===== config.mk =====
export PLATFORM = ihp-sg13g2
export DESIGN_NAME = menu_controller
export DESIGN_NICKNAME = d
export VERILOG_FILES = /design/src/rtl/menu_controller.sv
export SDC_FILE = /design/constraint.sdc
export NUM_CORES = 1
export LEC_CHECK = 0
export BUFFER_PORTS_ARGS = -buffer_cell sg13g2_buf_2
export CELL_PAD_IN_SITES_DETAIL_PLACEMENT = 1
export CELL_PAD_IN_SITES_GLOBAL_PLACEMENT = 2
export CORE_UTILIZATION = 40
export CTS_BUF_LIST = sg13g2_buf_8
export CTS_CLUSTER_DIAMETER = 100
export DETAILED_ROUTE_END_ITERATION = 12
export GPL_TIMING_DRIVEN = 0
export HOLD_SLACK_MARGIN = 0.08
export PLACE_DENSITY_LB_ADDON = 0.1
export SLEW_MARGIN = 20
export SYNTH_ARGS = -nofsm -noshare
export SYNTH_HDL_FRONTEND = slang
export SYNTH_SLANG_ARGS = --single-unit

===== constraint.sdc =====
create_clock -name clk -period 1.33 [get_ports clk]
set_clock_uncertainty 0.15 [all_clocks]
set_input_delay 0 -clock clk [delete_from_list [all_inputs] [get_ports clk]]
set_output_delay 0 -clock clk [all_outputs]
set_load 0.02 [all_outputs]

===== src/rtl/menu_controller.sv =====
// rtl/menu_controller.sv - menu cursor, image commit and filter job sequencer
// Debounced up/down/ok buttons drive a 4-entry cursor; the FILTER entry launches a start/done job.
module menu_controller #(
  parameter int DEBOUNCE_CYCLES = 500000,
  parameter int CNT_W           = 19
) (
  input  logic       clk,
  input  logic       reset,
  input  logic       btn_up,
  input  logic       btn_down,
  input  logic       btn_ok,
  input  logic       frame_start,
  input  logic       filter_done,
  output logic [1:0] selectImage,
  output logic [1:0] image_sel,
  output logic       filter_start,
  output logic       busy
);
  typedef enum logic [1:0] {IDLE, START, WAIT} state_t;
  localparam logic [CNT_W-1:0] CNT_LAST = CNT_W'(DEBOUNCE_CYCLES - 1);

  // Button lanes: bit 0 = up, bit 1 = down, bit 2 = ok.
  logic [2:0]       raw;
  logic [2:0]       sync1_q, sync1_d, sync2_q, sync2_d;
  logic [2:0]       deb_q, deb_d, deb_prev_q, deb_prev_d, press_q, press_d;
  logic [CNT_W-1:0] cnt_q [3];
  logic [CNT_W-1:0] cnt_d [3];

  state_t     state_q, state_d;
  logic [1:0] cursor_q, cursor_d, select_image_q, select_image_d, image_sel_q, image_sel_d;
  logic       filter_start_q, filter_start_d, busy_q, busy_d;
  logic       mv_up, mv_dn, ok_take;

  assign raw = {btn_ok, btn_down, btn_up};

  always_comb begin
    sync1_d    = raw;
    sync2_d    = sync1_q;
    deb_d      = deb_q;
    deb_prev_d = deb_q;
    press_d    = deb_q & ~deb_prev_q;
    for (int i = 0; i < 3; i++) begin
      cnt_d[i] = '0;
      if (sync2_q[i] != deb_q[i]) begin
        if (cnt_q[i] == CNT_LAST) deb_d[i] = ~deb_q[i];
        else                      cnt_d[i] = cnt_q[i] + CNT_W'(1);
      end
    end
  end

  // Opposing direction pulses cancel each other; ok only counts when no direction pulse.
  assign mv_up   = press_q[0] & ~press_q[1];
  assign mv_dn   = press_q[1] & ~press_q[0];
  assign ok_take = press_q[2] & ~press_q[0] & ~press_q[1];

  always_comb begin
    state_d = state_q;
    case (state_q)
      IDLE:    if (ok_take && cursor_q == 2'd3) state_d = START;
      START:   state_d = WAIT;
      WAIT:    if (filter_done) state_d = IDLE;
      default: state_d = IDLE;
    endcase
  end

  always_comb begin
    cursor_d       = cursor_q;
    image_sel_d    = image_sel_q;
    select_image_d = frame_start ? cursor_q : select_image_q;
    filter_start_d = (state_d == START);
    busy_d         = (state_d != IDLE);
    if (state_q == IDLE) begin
      if (mv_up)                                cursor_d    = cursor_q - 2'd1;
      else if (mv_dn)                           cursor_d    = cursor_q + 2'd1;
      else if (ok_take && cursor_q != 2'd3)     image_sel_d = cursor_q;
    end
  end

  always_ff @(posedge clk) begin
    if (reset) begin
      sync1_q        <= '0;
      sync2_q        <= '0;
      deb_q          <= '0;
      deb_prev_q     <= '0;
      press_q        <= '0;
      for (int i = 0; i < 3; i++) cnt_q[i] <= '0;
      state_q        <= IDLE;
      cursor_q       <= '0;
      select_image_q <= '0;
      image_sel_q    <= '0;
      filter_start_q <= 1'b0;
      busy_q         <= 1'b0;
    end else begin
      sync1_q        <= sync1_d;
      sync2_q        <= sync2_d;
      deb_q          <= deb_d;
      deb_prev_q     <= deb_prev_d;
      press_q        <= press_d;
      for (int i = 0; i < 3; i++) cnt_q[i] <= cnt_d[i];
      state_q        <= state_d;
      cursor_q       <= cursor_d;
      select_image_q <= select_image_d;
      image_sel_q    <= image_sel_d;
      filter_start_q <= filter_start_d;
      busy_q         <= busy_d;
    end
  end

  assign selectImage  = select_image_q;
  assign image_sel    = image_sel_q;
  assign filter_start = filter_start_q;
  assign busy         = busy_q;
endmodule


# ---- Yosys cells after proc, flatten, opt, wreduce, memory -nomap -nowiden
# Memory sizes are Yosys's and may differ from the RTL's.
# Cells that the tools add are included.
dict set report totals {
  ff_bits 25
  mem_bits_rw 57
  input_bits 7
  output_inout_bits 6
  elab_cells 73
  memories 1
}
dict set report op_classes {
  n_addsub 5
  eq_ne 11
  mux 17
  bitwise 16
  n_reduce_logical 10
}
# memory depth width read_ports rd_ports_with_merged_regs write_ports line
set mem_list {}
lappend mem_list {cnt_q 3 19 3 0 3 26} ;# logic [CNT_W-1:0] cnt_q [3];
# cell n
set op_table {}
lappend op_table {{2-to-1 mux 19 bit} 9}
lappend op_table {{adder 19 x 1 -> 19 bit (second input constant)} 3}
lappend op_table {{== test 19 bit (second input constant)} 3}
lappend op_table {{2-to-1 mux 2 bit} 4}
lappend op_table {{AND reduction 2 bit} 4}
lappend op_table {{inverter 1 bit} 7}
lappend op_table {{one-hot mux 2 bit (3 select lines)} 1}
lappend op_table {{AND 1 bit} 4}
lappend op_table {{== test 2 x 1 -> 1 bit (second input constant)} 2}
lappend op_table {{== test 2 bit (second input constant)} 2}
lappend op_table {{AND reduction 4 bit} 1}
lappend op_table {{nonzero test 2 bit} 2}
lappend op_table {{AND 3 bit} 1}
lappend op_table {{2-to-1 mux 1 bit} 3}
lappend op_table {{inequality test 1 bit} 3}
lappend op_table {{inverter 3 bit} 1}
lappend op_table {{OR 1 bit} 3}
lappend op_table {{adder 2 x 1 -> 2 bit (second input constant)} 1}
lappend op_table {{logical AND 1 bit} 2}
lappend op_table {{zero test 2 bit} 1}
lappend op_table {{inequality test 2 bit (second input constant)} 1}
lappend op_table {{subtractor 2 x 1 -> 2 bit (second input constant)} 1}

# ---- Depth between registers and ports, before layout
# Gate-level depths: netlist (run 1).
dict set report depth {
  depth_word 7
  depth_mapped 6
  mapped_depth_nobuf 4
}

# ---- Worst setup path after synthesis (run 1)
# OpenSTA, ideal clock, no wires.
dict set report synth_timing {
  path_type {flip-flop to flip-flop}
  from {memory cnt_q[2][1] (netlist: cnt_q[0][39])}
  to {register deb_q[2] (netlist: deb_prev_d[2])}
  setup_time_ns 0.124
  arrival_ns 1.078
  required_ns 1.056
  slack_ns -0.022
  stages_incl_launch_ff 5
  path_buffers 0
  period_less_slack_ns 1.352
  path_cell_list {dfrbpq_1 > and4_2 > nand2_2 > nor4_2 > mux2_2}
}
# element line
set synth_rtl {}
lappend synth_rtl {{from (decl)} 26}
lappend synth_rtl {{to (signal assigned)} 83} ;# deb_q <= '0;
lappend synth_rtl {{to (signal assigned)} 96} ;# deb_q <= deb_d;
lappend synth_rtl {{to (decl)} 25} ;# logic [2:0] deb_q, deb_d, deb_prev_q, deb_prev_d, press_q, press_d;

==> results.py, run 1 <==
metrics = {
    "logic_synthesis": {
        "yosysTopAreaCellShare_pct": 56.2,
        "ys_ff_latch": 81,
        "syn_area_per_cell_um2": 18.3,
        "syn_inst": 386,
        "synth-main-ff-cell": "dfrbpq_1",
        "synth_cell_types": 32,
        "syn-cell-area_mm2": 0.00706,
        "ys_top_cells_by_area": "dfrbpq_1 (56%), xnor2_1 (7.4%), nor2_1 (4.8%)",
        "ys_warn_count": 2,
        "synth_largest_area_cell": "dfrbpq_1",
        "seq_area_frac_synth_pct": 56.2,
    },
    "sta": {
        "finalSetupViolCount": 0,
        "fanout_violations": 1,
        "max_freq_ghz": 0.759,
        "hold_viol_final": 0,
        "whs_ns": 0.0783,
        "worst_slack_ns": 0.0121,
        "worstMarginPinSlew_ns": 0.289,
        "fin_crit_ns": 1.32,
        "rsz0062_at_grt": "true",
        "period_share_pct": 99.1,
        "setup-tns-final_ns": 0,
        "slew_headroom_pct": 88.5,
        "slew_viol_final": 0,
    },
    "critical_path": {
        "cp.arrival_ns": 1.28,
        "cp_max_fo": 8,
        "crit_path_end_kind": "flip-flop",
        "cp.required_ns": 1.30,
        "criticalPathCategory": "flip-flop to flip-flop",
        "start_kind": "flip-flop",
    },
    "die": {
        "die_x_um": 168,
        "io_pins": 13,
        "die-area_mm2": 0.0282,
        "fp.coreArea_mm2": 0.0170,
        "start_util_pct": 41.4,
        "die_y_um": 168,
        "num_rows": 34,
        "tapCellCount": 0,
    },
    "global_route": {
        "antenna_found_initial": 0,
        "grt_pass1_vias": 3203,
        "track_usage_pct": 5.98,
        "grt_pass1_wl_um": 19700,
        "grt.overflow.total": 0,
        "grt_start_max_net_pins": 17,
    },
    "detailed_routing": {
        "vias": 3022,
        "drt_iter0_drc": 125,
        "via_per_inst": 5.22,
        "wl_per_cell_um": 20.5,
        "drtPass1Iterations": 4,
        "wl_um": 11900,
        "drc": 0,
        "drtAntennaViolNets": 0,
    },
    "placement": {
        "globalplace.congestion": 0.441,
        "post-place-ws_ns": -0.454,
        "io_buffers": 12,
        "dp.cells": 493,
        "dpl.hpwl_um": 7870,
    },
    "run_status": {
        "violations": "fanout limit",
        "outcome": "finished, violations left",
    },
    "power_and_ir_drop": {
        "power.density_mw_per_mm2": 550,
        "power_mw": 5.07,
        "vdd_drop_max_uv": 10000,
        "leakage_nw": 473,
    },
    "clock_network": {
        "htree_levels": 4,
        "clk_latency_ns": 0.23,
        "numClockSinks": 81,
        "cts.clk_slew.worst_paths_ns": 0.03,
        "cts_tree": "done",
        "cts_buffers": 17,
        "cts_root_buffer": "buf_8",
        "clk_path_buf_depth": 2,
    },
    "final_layout": {
        "final_cell_mix": "tiehi (81), dfrbpq_1 (57), buf_1 (47), nor2_1 (40), xnor2_1 (36)",
        "fillers": 1153,
        "drive_gt1_share_pct": 16.9,
        "fin_cells": 579,
        "syn_to_final_growth_pct": 30.5,
        "diodes": 0,
        "final_common_cell": "tiehi",
        "nets": 573,
    },
    "job": {
        "maxCapViolCount": 0,
    },
    "min_path": {
        "hold_class": "input port to flip-flop",
    },
}
-- cell families (layout without fill, tap and decap cells) --
| logic type | after synthesis | count (layout) | synth area share [%] |
|---|---|---|---|
| buffers and inverters | 31 | 144 | 3.06 |
| muxes | 4 | 4 | 1.05 |
| AOI/OAI and AO/OA | 20 | 20 | 2.65 |
| and+or+nand+nor | 196 | 196 | 26.0 |
| other | 1 | 81 | 0.103 |
| DFF | 81 | 81 | 56.2 |
| xor gates and xnor gates | 53 | 53 | 10.9 |
-- state kept, by name (all words and copies together), names as in the netlist --
name,count
cnt_q,57
deb_prev_d,3
deb_prev_q,3
press_q,3
sync1_q,3
sync2_q,3
cursor_q,2
image_sel,2
selectImage,2
state_q,2
busy,1
-- final cells by class --
type,count,area [um^2],share of cell area (%)
plain buffers,13,158,1.71
clock buffers,17,401,4.35
clock inverters,15,81.6,0.887
inverters,17,92.5,1.00
multi-input cells,273,2970,32.2
flip-flops and latches,81,4010,43.6
tie cells,81,588,6.38
repair buffers,82,909,9.87
-- metal layers --
layer / share of wire (%) / wire [um] / track usage (%) / up-vias
Metal1: - / - / - / 1693
Metal3: 39 / 4630 / 8.56 / 4
Metal4: 0.050 / 6 / 0 / 0
Metal5: 0 / 0 / 0 / -
Metal2: 61 / 7260 / 16.2 / 1325
-- critical path: stages (launching register included) --
cell and delay (ns):
dfrbpq_2 0.20, and4_1 0.18, nand4_1 0.16, o21ai_1 0.14, buf_2 0.11, buf_8 0.08
buf_16 0.07, buf_16 0.07, nor2_1 0.03
-- Yosys cell counts (2+ instances only) --
| cell type | number |
|---|---|
| dfrbpq_1 | 81 |
| or4_1 | 4 |
| mux2_1 | 3 |
| and4_1 | 3 |
| buf_2 | 3 |
| nand2_1 | 15 |
| and3_1 | 2 |
| nor3_1 | 27 |
| or3_1 | 4 |
| nand3_1 | 11 |
| nand4_1 | 23 |
| xor2_1 | 17 |
| nor2b_1 | 17 |
| and2_1 | 4 |
| nand2b_1 | 8 |
| xnor2_1 | 36 |
| a21oi_1 | 9 |
| nor2_1 | 47 |
| inv_1 | 17 |
| nor4_1 | 23 |
| o21ai_1 | 9 |
| buf_1 | 10 |
| or2_1 | 4 |
-- timing repair --
| item | in CTS | in global routing |
|---|---|---|
| pin swaps | 12 | 26 |
| cloned | 0 | 0 |
| hold buffers | 13 | 0 |
| setup endpoints to repair | 47 | 39 |
| endpoints found under the hold margin | 23 | 0 |
| setup buffers | 12 | 30 |
| resized for setup | 40 | 39 |
-- where the power goes --
part | internal (mW) | switching [mW]
Combinational | 0.0443 | 0.0548
Sequential | 3.31 | 0.00383
Clock | 0.964 | 0.689
-- final timing paths --
| path | slack [ns] | startpoint | cells after the start | to |
|---|---|---|---|---|
| worst max register to register | 0.01 | cnt_q[0][1] | 8 | cnt_q[0][16] |
| worst min-delay path | 0.08 | reset | 6 | image_sel[0] |
| worst max-delay path | 0.01 | cnt_q[0][1] | 8 | cnt_q[0][16] |
| worst min register to register | 0.08 | deb_prev_q[2] | 1 | press_q[2] |
-- stage by stage --
step | util, % | cell area, um^2
6_report | 54.1 | 9210
5_1_grt | 54.1 | 9210
4_1_cts | 51.6 | 8780
3_5_place_dp | 46.1 | 7850
3_3_place_gp | 45.5 | 7750
2_1_floorplan | - | 7640
Power figures use the tool's default switching activity.
==> inputs of run 2 (changes only) <==
==> constraint.sdc (replaced) <==
create_clock -name clk -period 1.33 [get_ports clk]
set_clock_uncertainty 0.15 [all_clocks]
set_input_delay 0.266 -clock clk [delete_from_list [all_inputs] [get_ports clk]]
set_output_delay 0.266 -clock clk [all_outputs]
set_load 0.02 [all_outputs]
==> results.py, run 2 (synthesis results as in run 1) <==
metrics = {
    "critical_path": {
        "crit_path_end_kind": "flip-flop",
        "start_kind": "flip-flop",
        "criticalPathCategory": "flip-flop to flip-flop",
        "cp_max_fo": 8,
        "cp.required_ns": 1.30,
        "cpMostUsedCell": "buf_16",
        "r2r_cells": 8,
        "cpPeakStageDelay_ns": 0.20,
        "crit_chain": "and4_1 > nand4_1 > o21ai_1 > buf_2 > buf_8 > buf_16 > buf_16 > nor2_1",
        "cp.arrival_ns": 1.28,
        "crit_slowest_cell": "dfrbpq_2",
    },
    "global_route": {
        "grt.overflow.total": 0,
        "grt_pass1_wl_um": 19400,
        "antenna_found_initial": 0,
        "grt_pass1_vias": 3160,
        "track_usage_pct": 5.88,
        "grt_start_max_net_pins": 17,
    },
    "min_path": {
        "whs_path_depth": 1,
        "hold_class": "flip-flop to flip-flop",
    },
    "die": {
        "io_pins": 13,
        "num_rows": 34,
        "start_util_pct": 41.4,
        "fp.coreArea_mm2": 0.0170,
        "die_x_um": 168,
        "die-area_mm2": 0.0282,
        "tapCellCount": 0,
        "die_y_um": 168,
    },
    "run_status": {
        "violations": "fanout limit",
        "outcome": "finished, violations left",
    },
    "sta": {
        "finalSetupViolCount": 0,
        "period_share_pct": 99.1,
        "slew_viol_final": 0,
        "worstMarginPinSlew_ns": 0.289,
        "fanout_violations": 1,
        "whs_ns": 0.0813,
        "rsz0062_at_grt": "true",
        "slew_headroom_pct": 88.5,
        "setup-tns-final_ns": 0,
        "fin_crit_ns": 1.32,
        "max_freq_ghz": 0.759,
        "hold_viol_final": 0,
    },
    "clock_network": {
        "clk_path_buf_depth": 2,
        "cts_buffers": 17,
        "cts.clk_slew.worst_paths_ns": 0.03,
        "cts_tree": "done",
        "clk_latency_ns": 0.23,
        "numClockSinks": 81,
        "cts_root_buffer": "buf_8",
        "htree_levels": 4,
    },
    "power_and_ir_drop": {
        "p_seq_share_pct": 65.6,
        "pwr-share-clk_pct": 32.7,
        "swShare_pct": 14.7,
        "power.switching_mw": 0.744,
        "leakage_nw": 481,
        "combPwrFrac_pct": 1.7,
        "vdd_drop_max_uv": 7150,
        "power_mw": 5.05,
        "power.density_mw_per_mm2": 558,
        "internal_power_mw": 4.31,
    },
    "final_layout": {
        "final_common_cell": "tiehi",
        "nets": 563,
        "utilization_pct": 53.2,
        "drive_gt1_share_pct": 17.8,
        "largest_register": "cnt_q",
        "syn_to_final_growth_pct": 28.4,
        "diodes": 0,
        "final_cell_mix": "tiehi (81), dfrbpq_1 (57), buf_1 (45), nor2_1 (40), xnor2_1 (36)",
        "fin_cells": 569,
        "largest_reg_flops": 57,
    },
    "placement": {
        "dp.cells": 493,
        "globalplace.congestion": 0.441,
        "io_buffers": 12,
        "dpl.hpwl_um": 7870,
    },
    "detailed_routing": {
        "metal2_length_um": 7160,
        "via_per_inst": 5.24,
        "wl_per_cell_um": 20.6,
        "drc": 0,
        "wl_um": 11700,
        "wl_metal4_um": 6,
        "vias": 2979,
        "wl_metal3_um": 4550,
        "drtAntennaViolNets": 0,
        "drt_iter0_drc": 118,
        "drtPass1Iterations": 4,
    },
    "job": {
        "maxCapViolCount": 0,
    },
}
run 2: changes by cell type in the layout (fill, tap and decap cells not counted), sizes merged:
cell	previous run	this run
dlygate4sd3	13	4
buf	99	98
run 2: worst paths after layout:
| kind | from | end | slack (ns) |
|---|---|---|---|
| max reg2reg | cnt_q[0][1] | cnt_q[0][16] | 0.01 |
| min reg2reg | deb_prev_q[2] | press_q[2] | 0.08 |
| max | cnt_q[0][1] | cnt_q[0][16] | 0.01 |
| min | deb_prev_q[2] | press_q[2] | 0.08 |
run 2: worst max-delay path: cells and delay by family, from the launching register on:
kind | cells | cell delay [ns]
AOI/OAI and AO/OA | 1 | 0.14
buffers and inverters | 4 | 0.33
DFF | 1 | 0.20
and+or+nand+nor | 3 | 0.37
run 2: power by group through the flow:
stage / Sequential (mW) / Combinational (mW) / Clock [mW]
3_3_place_gp: 3.34 / 0.0598 / 0
5_1_grt: 3.31 / 0.101 / 1.80
4_1_cts: 3.31 / 0.0774 / 1.70
6_report: 3.31 / 0.0882 / 1.65
3_5_place_dp: 3.34 / 0.0640 / 0
2_1_floorplan: 3.34 / 0.0451 / 0
run 2: per-layer routing:
| layer | share of wire [%] | track usage, % |
|---|---|---|
| Metal2 | 61 | 16.0 |
| Metal3 | 39 | 8.42 |
| Metal4 | 0.051 | 0 |
| Metal5 | 0 | 0 |
run 2: what timing repair did:
| action | CTS | global route |
|---|---|---|
| gates resized for setup | 44 | 39 |
| hold endpoints to repair | 5 | 0 |
| pin swaps | 12 | 26 |
| hold buffers | 4 | 0 |
| setup endpoints to repair | 47 | 39 |
| setup buffers | 12 | 29 |
| cloned | 0 | 0 |
run 2: stage by stage:
step                cell area, um^2  setup slack [ns]
floorplan                      7640            0.0134
global placement               7750            -0.271
detailed placement             7850            -0.454
CTS                            8640          0.000629
global route                   9060           -0.0764
finish                         9060            0.0121
run 2: cell type report:
cell class	instances	area (um^2)
clock buffer	17	401
sequential	81	4010
timing repair buffer	72	757
inverter	17	94.3
fill	1157	7960
multi-input combinational	273	2970
buffer	13	158
clock inverter	15	81.6
tie	81	588
==> inputs of run 3 (changes only) <==
Settings changed: BUFFER_PORTS_ARGS -buffer_cell sg13g2_buf_2 to unset, DONT_BUFFER_PORTS set to 1.
==> results.py, run 3 (synthesis results as in run 1) <==
metrics = {
    "sta": {
        "hold_viol_final": 0,
        "rsz0062_at_grt": "true",
        "max_freq_ghz": 0.765,
        "slew_viol_final": 0,
        "finalSetupViolCount": 0,
        "fanout_violations": 1,
        "fin_crit_ns": 1.31,
        "whs_ns": 0.0880,
        "slew_headroom_pct": 92.1,
        "worstMarginPinSlew_ns": 0.199,
        "period_share_pct": 98.2,
    },
    "die": {
        "fp.coreArea_mm2": 0.0170,
        "die_y_um": 168,
        "die_x_um": 168,
        "start_util_pct": 41.4,
        "io_pins": 13,
        "tapCellCount": 0,
        "die-area_mm2": 0.0282,
        "num_rows": 34,
    },
    "clock_network": {
        "htree_levels": 4,
        "cts_buffers": 17,
        "clk_latency_ns": 0.23,
        "cts.clk_slew.worst_paths_ns": 0.03,
        "clk_path_buf_depth": 2,
        "numClockSinks": 81,
        "cts_tree": "done",
        "cts_root_buffer": "buf_8",
    },
    "detailed_routing": {
        "wl_metal4_um": 100,
        "wl_um": 12100,
        "wl_metal3_um": 4780,
        "drtPass1Iterations": 4,
        "vias": 3081,
        "metal2_length_um": 7170,
        "drc": 0,
        "via_per_inst": 5.33,
        "drtAntennaViolNets": 0,
        "wl_per_cell_um": 20.9,
        "drt_iter0_drc": 111,
    },
    "critical_path": {
        "cp.arrival_ns": 1.26,
        "r2r_cells": 8,
        "cpMostUsedCell": "buf_16",
        "criticalPathCategory": "flip-flop to flip-flop",
        "cpPeakStageDelay_ns": 0.19,
        "worstSetupPathDepth": 8,
        "start_kind": "flip-flop",
        "crit_slowest_cell": "dfrbpq_2",
        "crit_family": "simple AND/OR/NAND/NOR gates",
        "cp.buffers_inverters": 4,
        "crit_chain": "and4_1 > nand4_1 > o21ai_1 > buf_2 > buf_8 > buf_16 > buf_16 > nor2_1",
        "crit_path_end_kind": "flip-flop",
        "cp.required_ns": 1.29,
        "cp_max_fo": 8,
    },
    "global_route": {
        "antenna_found_initial": 0,
        "grt.overflow.total": 0,
        "track_usage_pct": 5.89,
        "grt_pass1_wl_um": 19300,
        "grt_pass1_vias": 3189,
        "grt_start_max_net_pins": 17,
    },
    "final_layout": {
        "drive_gt1_share_pct": 17.5,
        "final_cell_mix": "tiehi (81), buf_1 (59), dfrbpq_1 (49), nor2_1 (44), xnor2_1 (36)",
        "seq_area_mm2": 0.00403,
        "syn_to_final_growth_pct": 30.6,
        "largest_reg_flops": 57,
        "largest_register": "cnt_q",
        "fillers": 1146,
        "diodes": 0,
        "multiInputGateArea_mm2": 0.00299,
        "final_common_cell": "tiehi",
        "nets": 572,
        "fin_cells": 578,
    },
    "power_and_ir_drop": {
        "power_mw": 5.05,
        "vdd_drop_max_uv": 17400,
        "leakage_nw": 471,
        "power.density_mw_per_mm2": 548,
    },
    "run_status": {
        "outcome": "finished, violations left",
        "violations": "fanout limit",
    },
    "job": {
        "maxCapViolCount": 0,
    },
    "placement": {
        "dpl.hpwl_um": 8040,
        "dp.cells": 481,
        "globalplace.congestion": 0.441,
        "io_buffers": 0,
    },
    "min_path": {
        "whs_path_depth": 1,
        "hold_class": "flip-flop to flip-flop",
    },
}
[run 3: changes by cell type in the layout (fill, tap and decap cells not counted), moves of 2 or more]
cell and delta:
nor4_1 -3, dlygate4sd3_1 +3, nor4_2 +3, dfrbpq_2 +8, dfrbpq_1 -8, buf_2 -12
nor2_2 -4, nor2_1 +4, buf_1 +14, buf_4 +2, buf_8 +2
[run 3: metrics by stage]
step           setup TNS (ns)  area, um^2  setup slack (ns)  utilization [%]
2_1_floorplan               0        7640            0.0134                -
3_3_place_gp            -5.68        7640            -0.226             44.9
3_5_place_dp           -11.63        7750            -0.457             45.5
4_1_cts                     0        8610          0.000855             50.6
5_1_grt                -0.820        9210           -0.0559             54.1
6_report                    0        9210            0.0235             54.1
[run 3: routing by layer]
layer	global-route usage (%)	part of all wire (%)
Metal2	15.6	59
Metal3	8.74	40
Metal4	0	0.83
Metal5	0	0
[run 3: worst paths after layout]
| kind | from | to | slack (ns) |
|---|---|---|---|
| worst max-delay path | cnt_q[0][3] | cnt_q[0][13] | 0.02 |
| worst min register to register | deb_prev_q[1] | press_q[1] | 0.09 |
| worst min-delay path | deb_prev_q[1] | press_q[1] | 0.09 |
| worst max register to register | cnt_q[0][3] | cnt_q[0][13] | 0.02 |
[run 3: layout make-up]
cell class / instances / area share, %
Sequential cell: 81 / 43.7
Multi-Input combinational cell: 273 / 32.5
Timing Repair Buffer: 81 / 9.43
Tie cell: 81 / 6.38
Clock buffer: 17 / 4.35
Buffer: 13 / 1.77
Inverter: 17 / 1.02
Clock inverter: 15 / 0.886
[run 3: repair_timing]
action                                  CTS  global route
setup buffers                            14            45
hold buffers                              7             0
cloned                                    0             0
endpoints found under the hold margin    10             0
endpoints found under the setup margin   47            39
resized for setup                        50            47
pin swaps                                12            21
[run 3: power by group]
group	switching [mW]	internal (mW)	total, mW
registers	0.00353	3.31	3.32
logic	0.0528	0.0338	0.0867
clock network	0.680	0.964	1.64
total	0.736	4.31	5.05
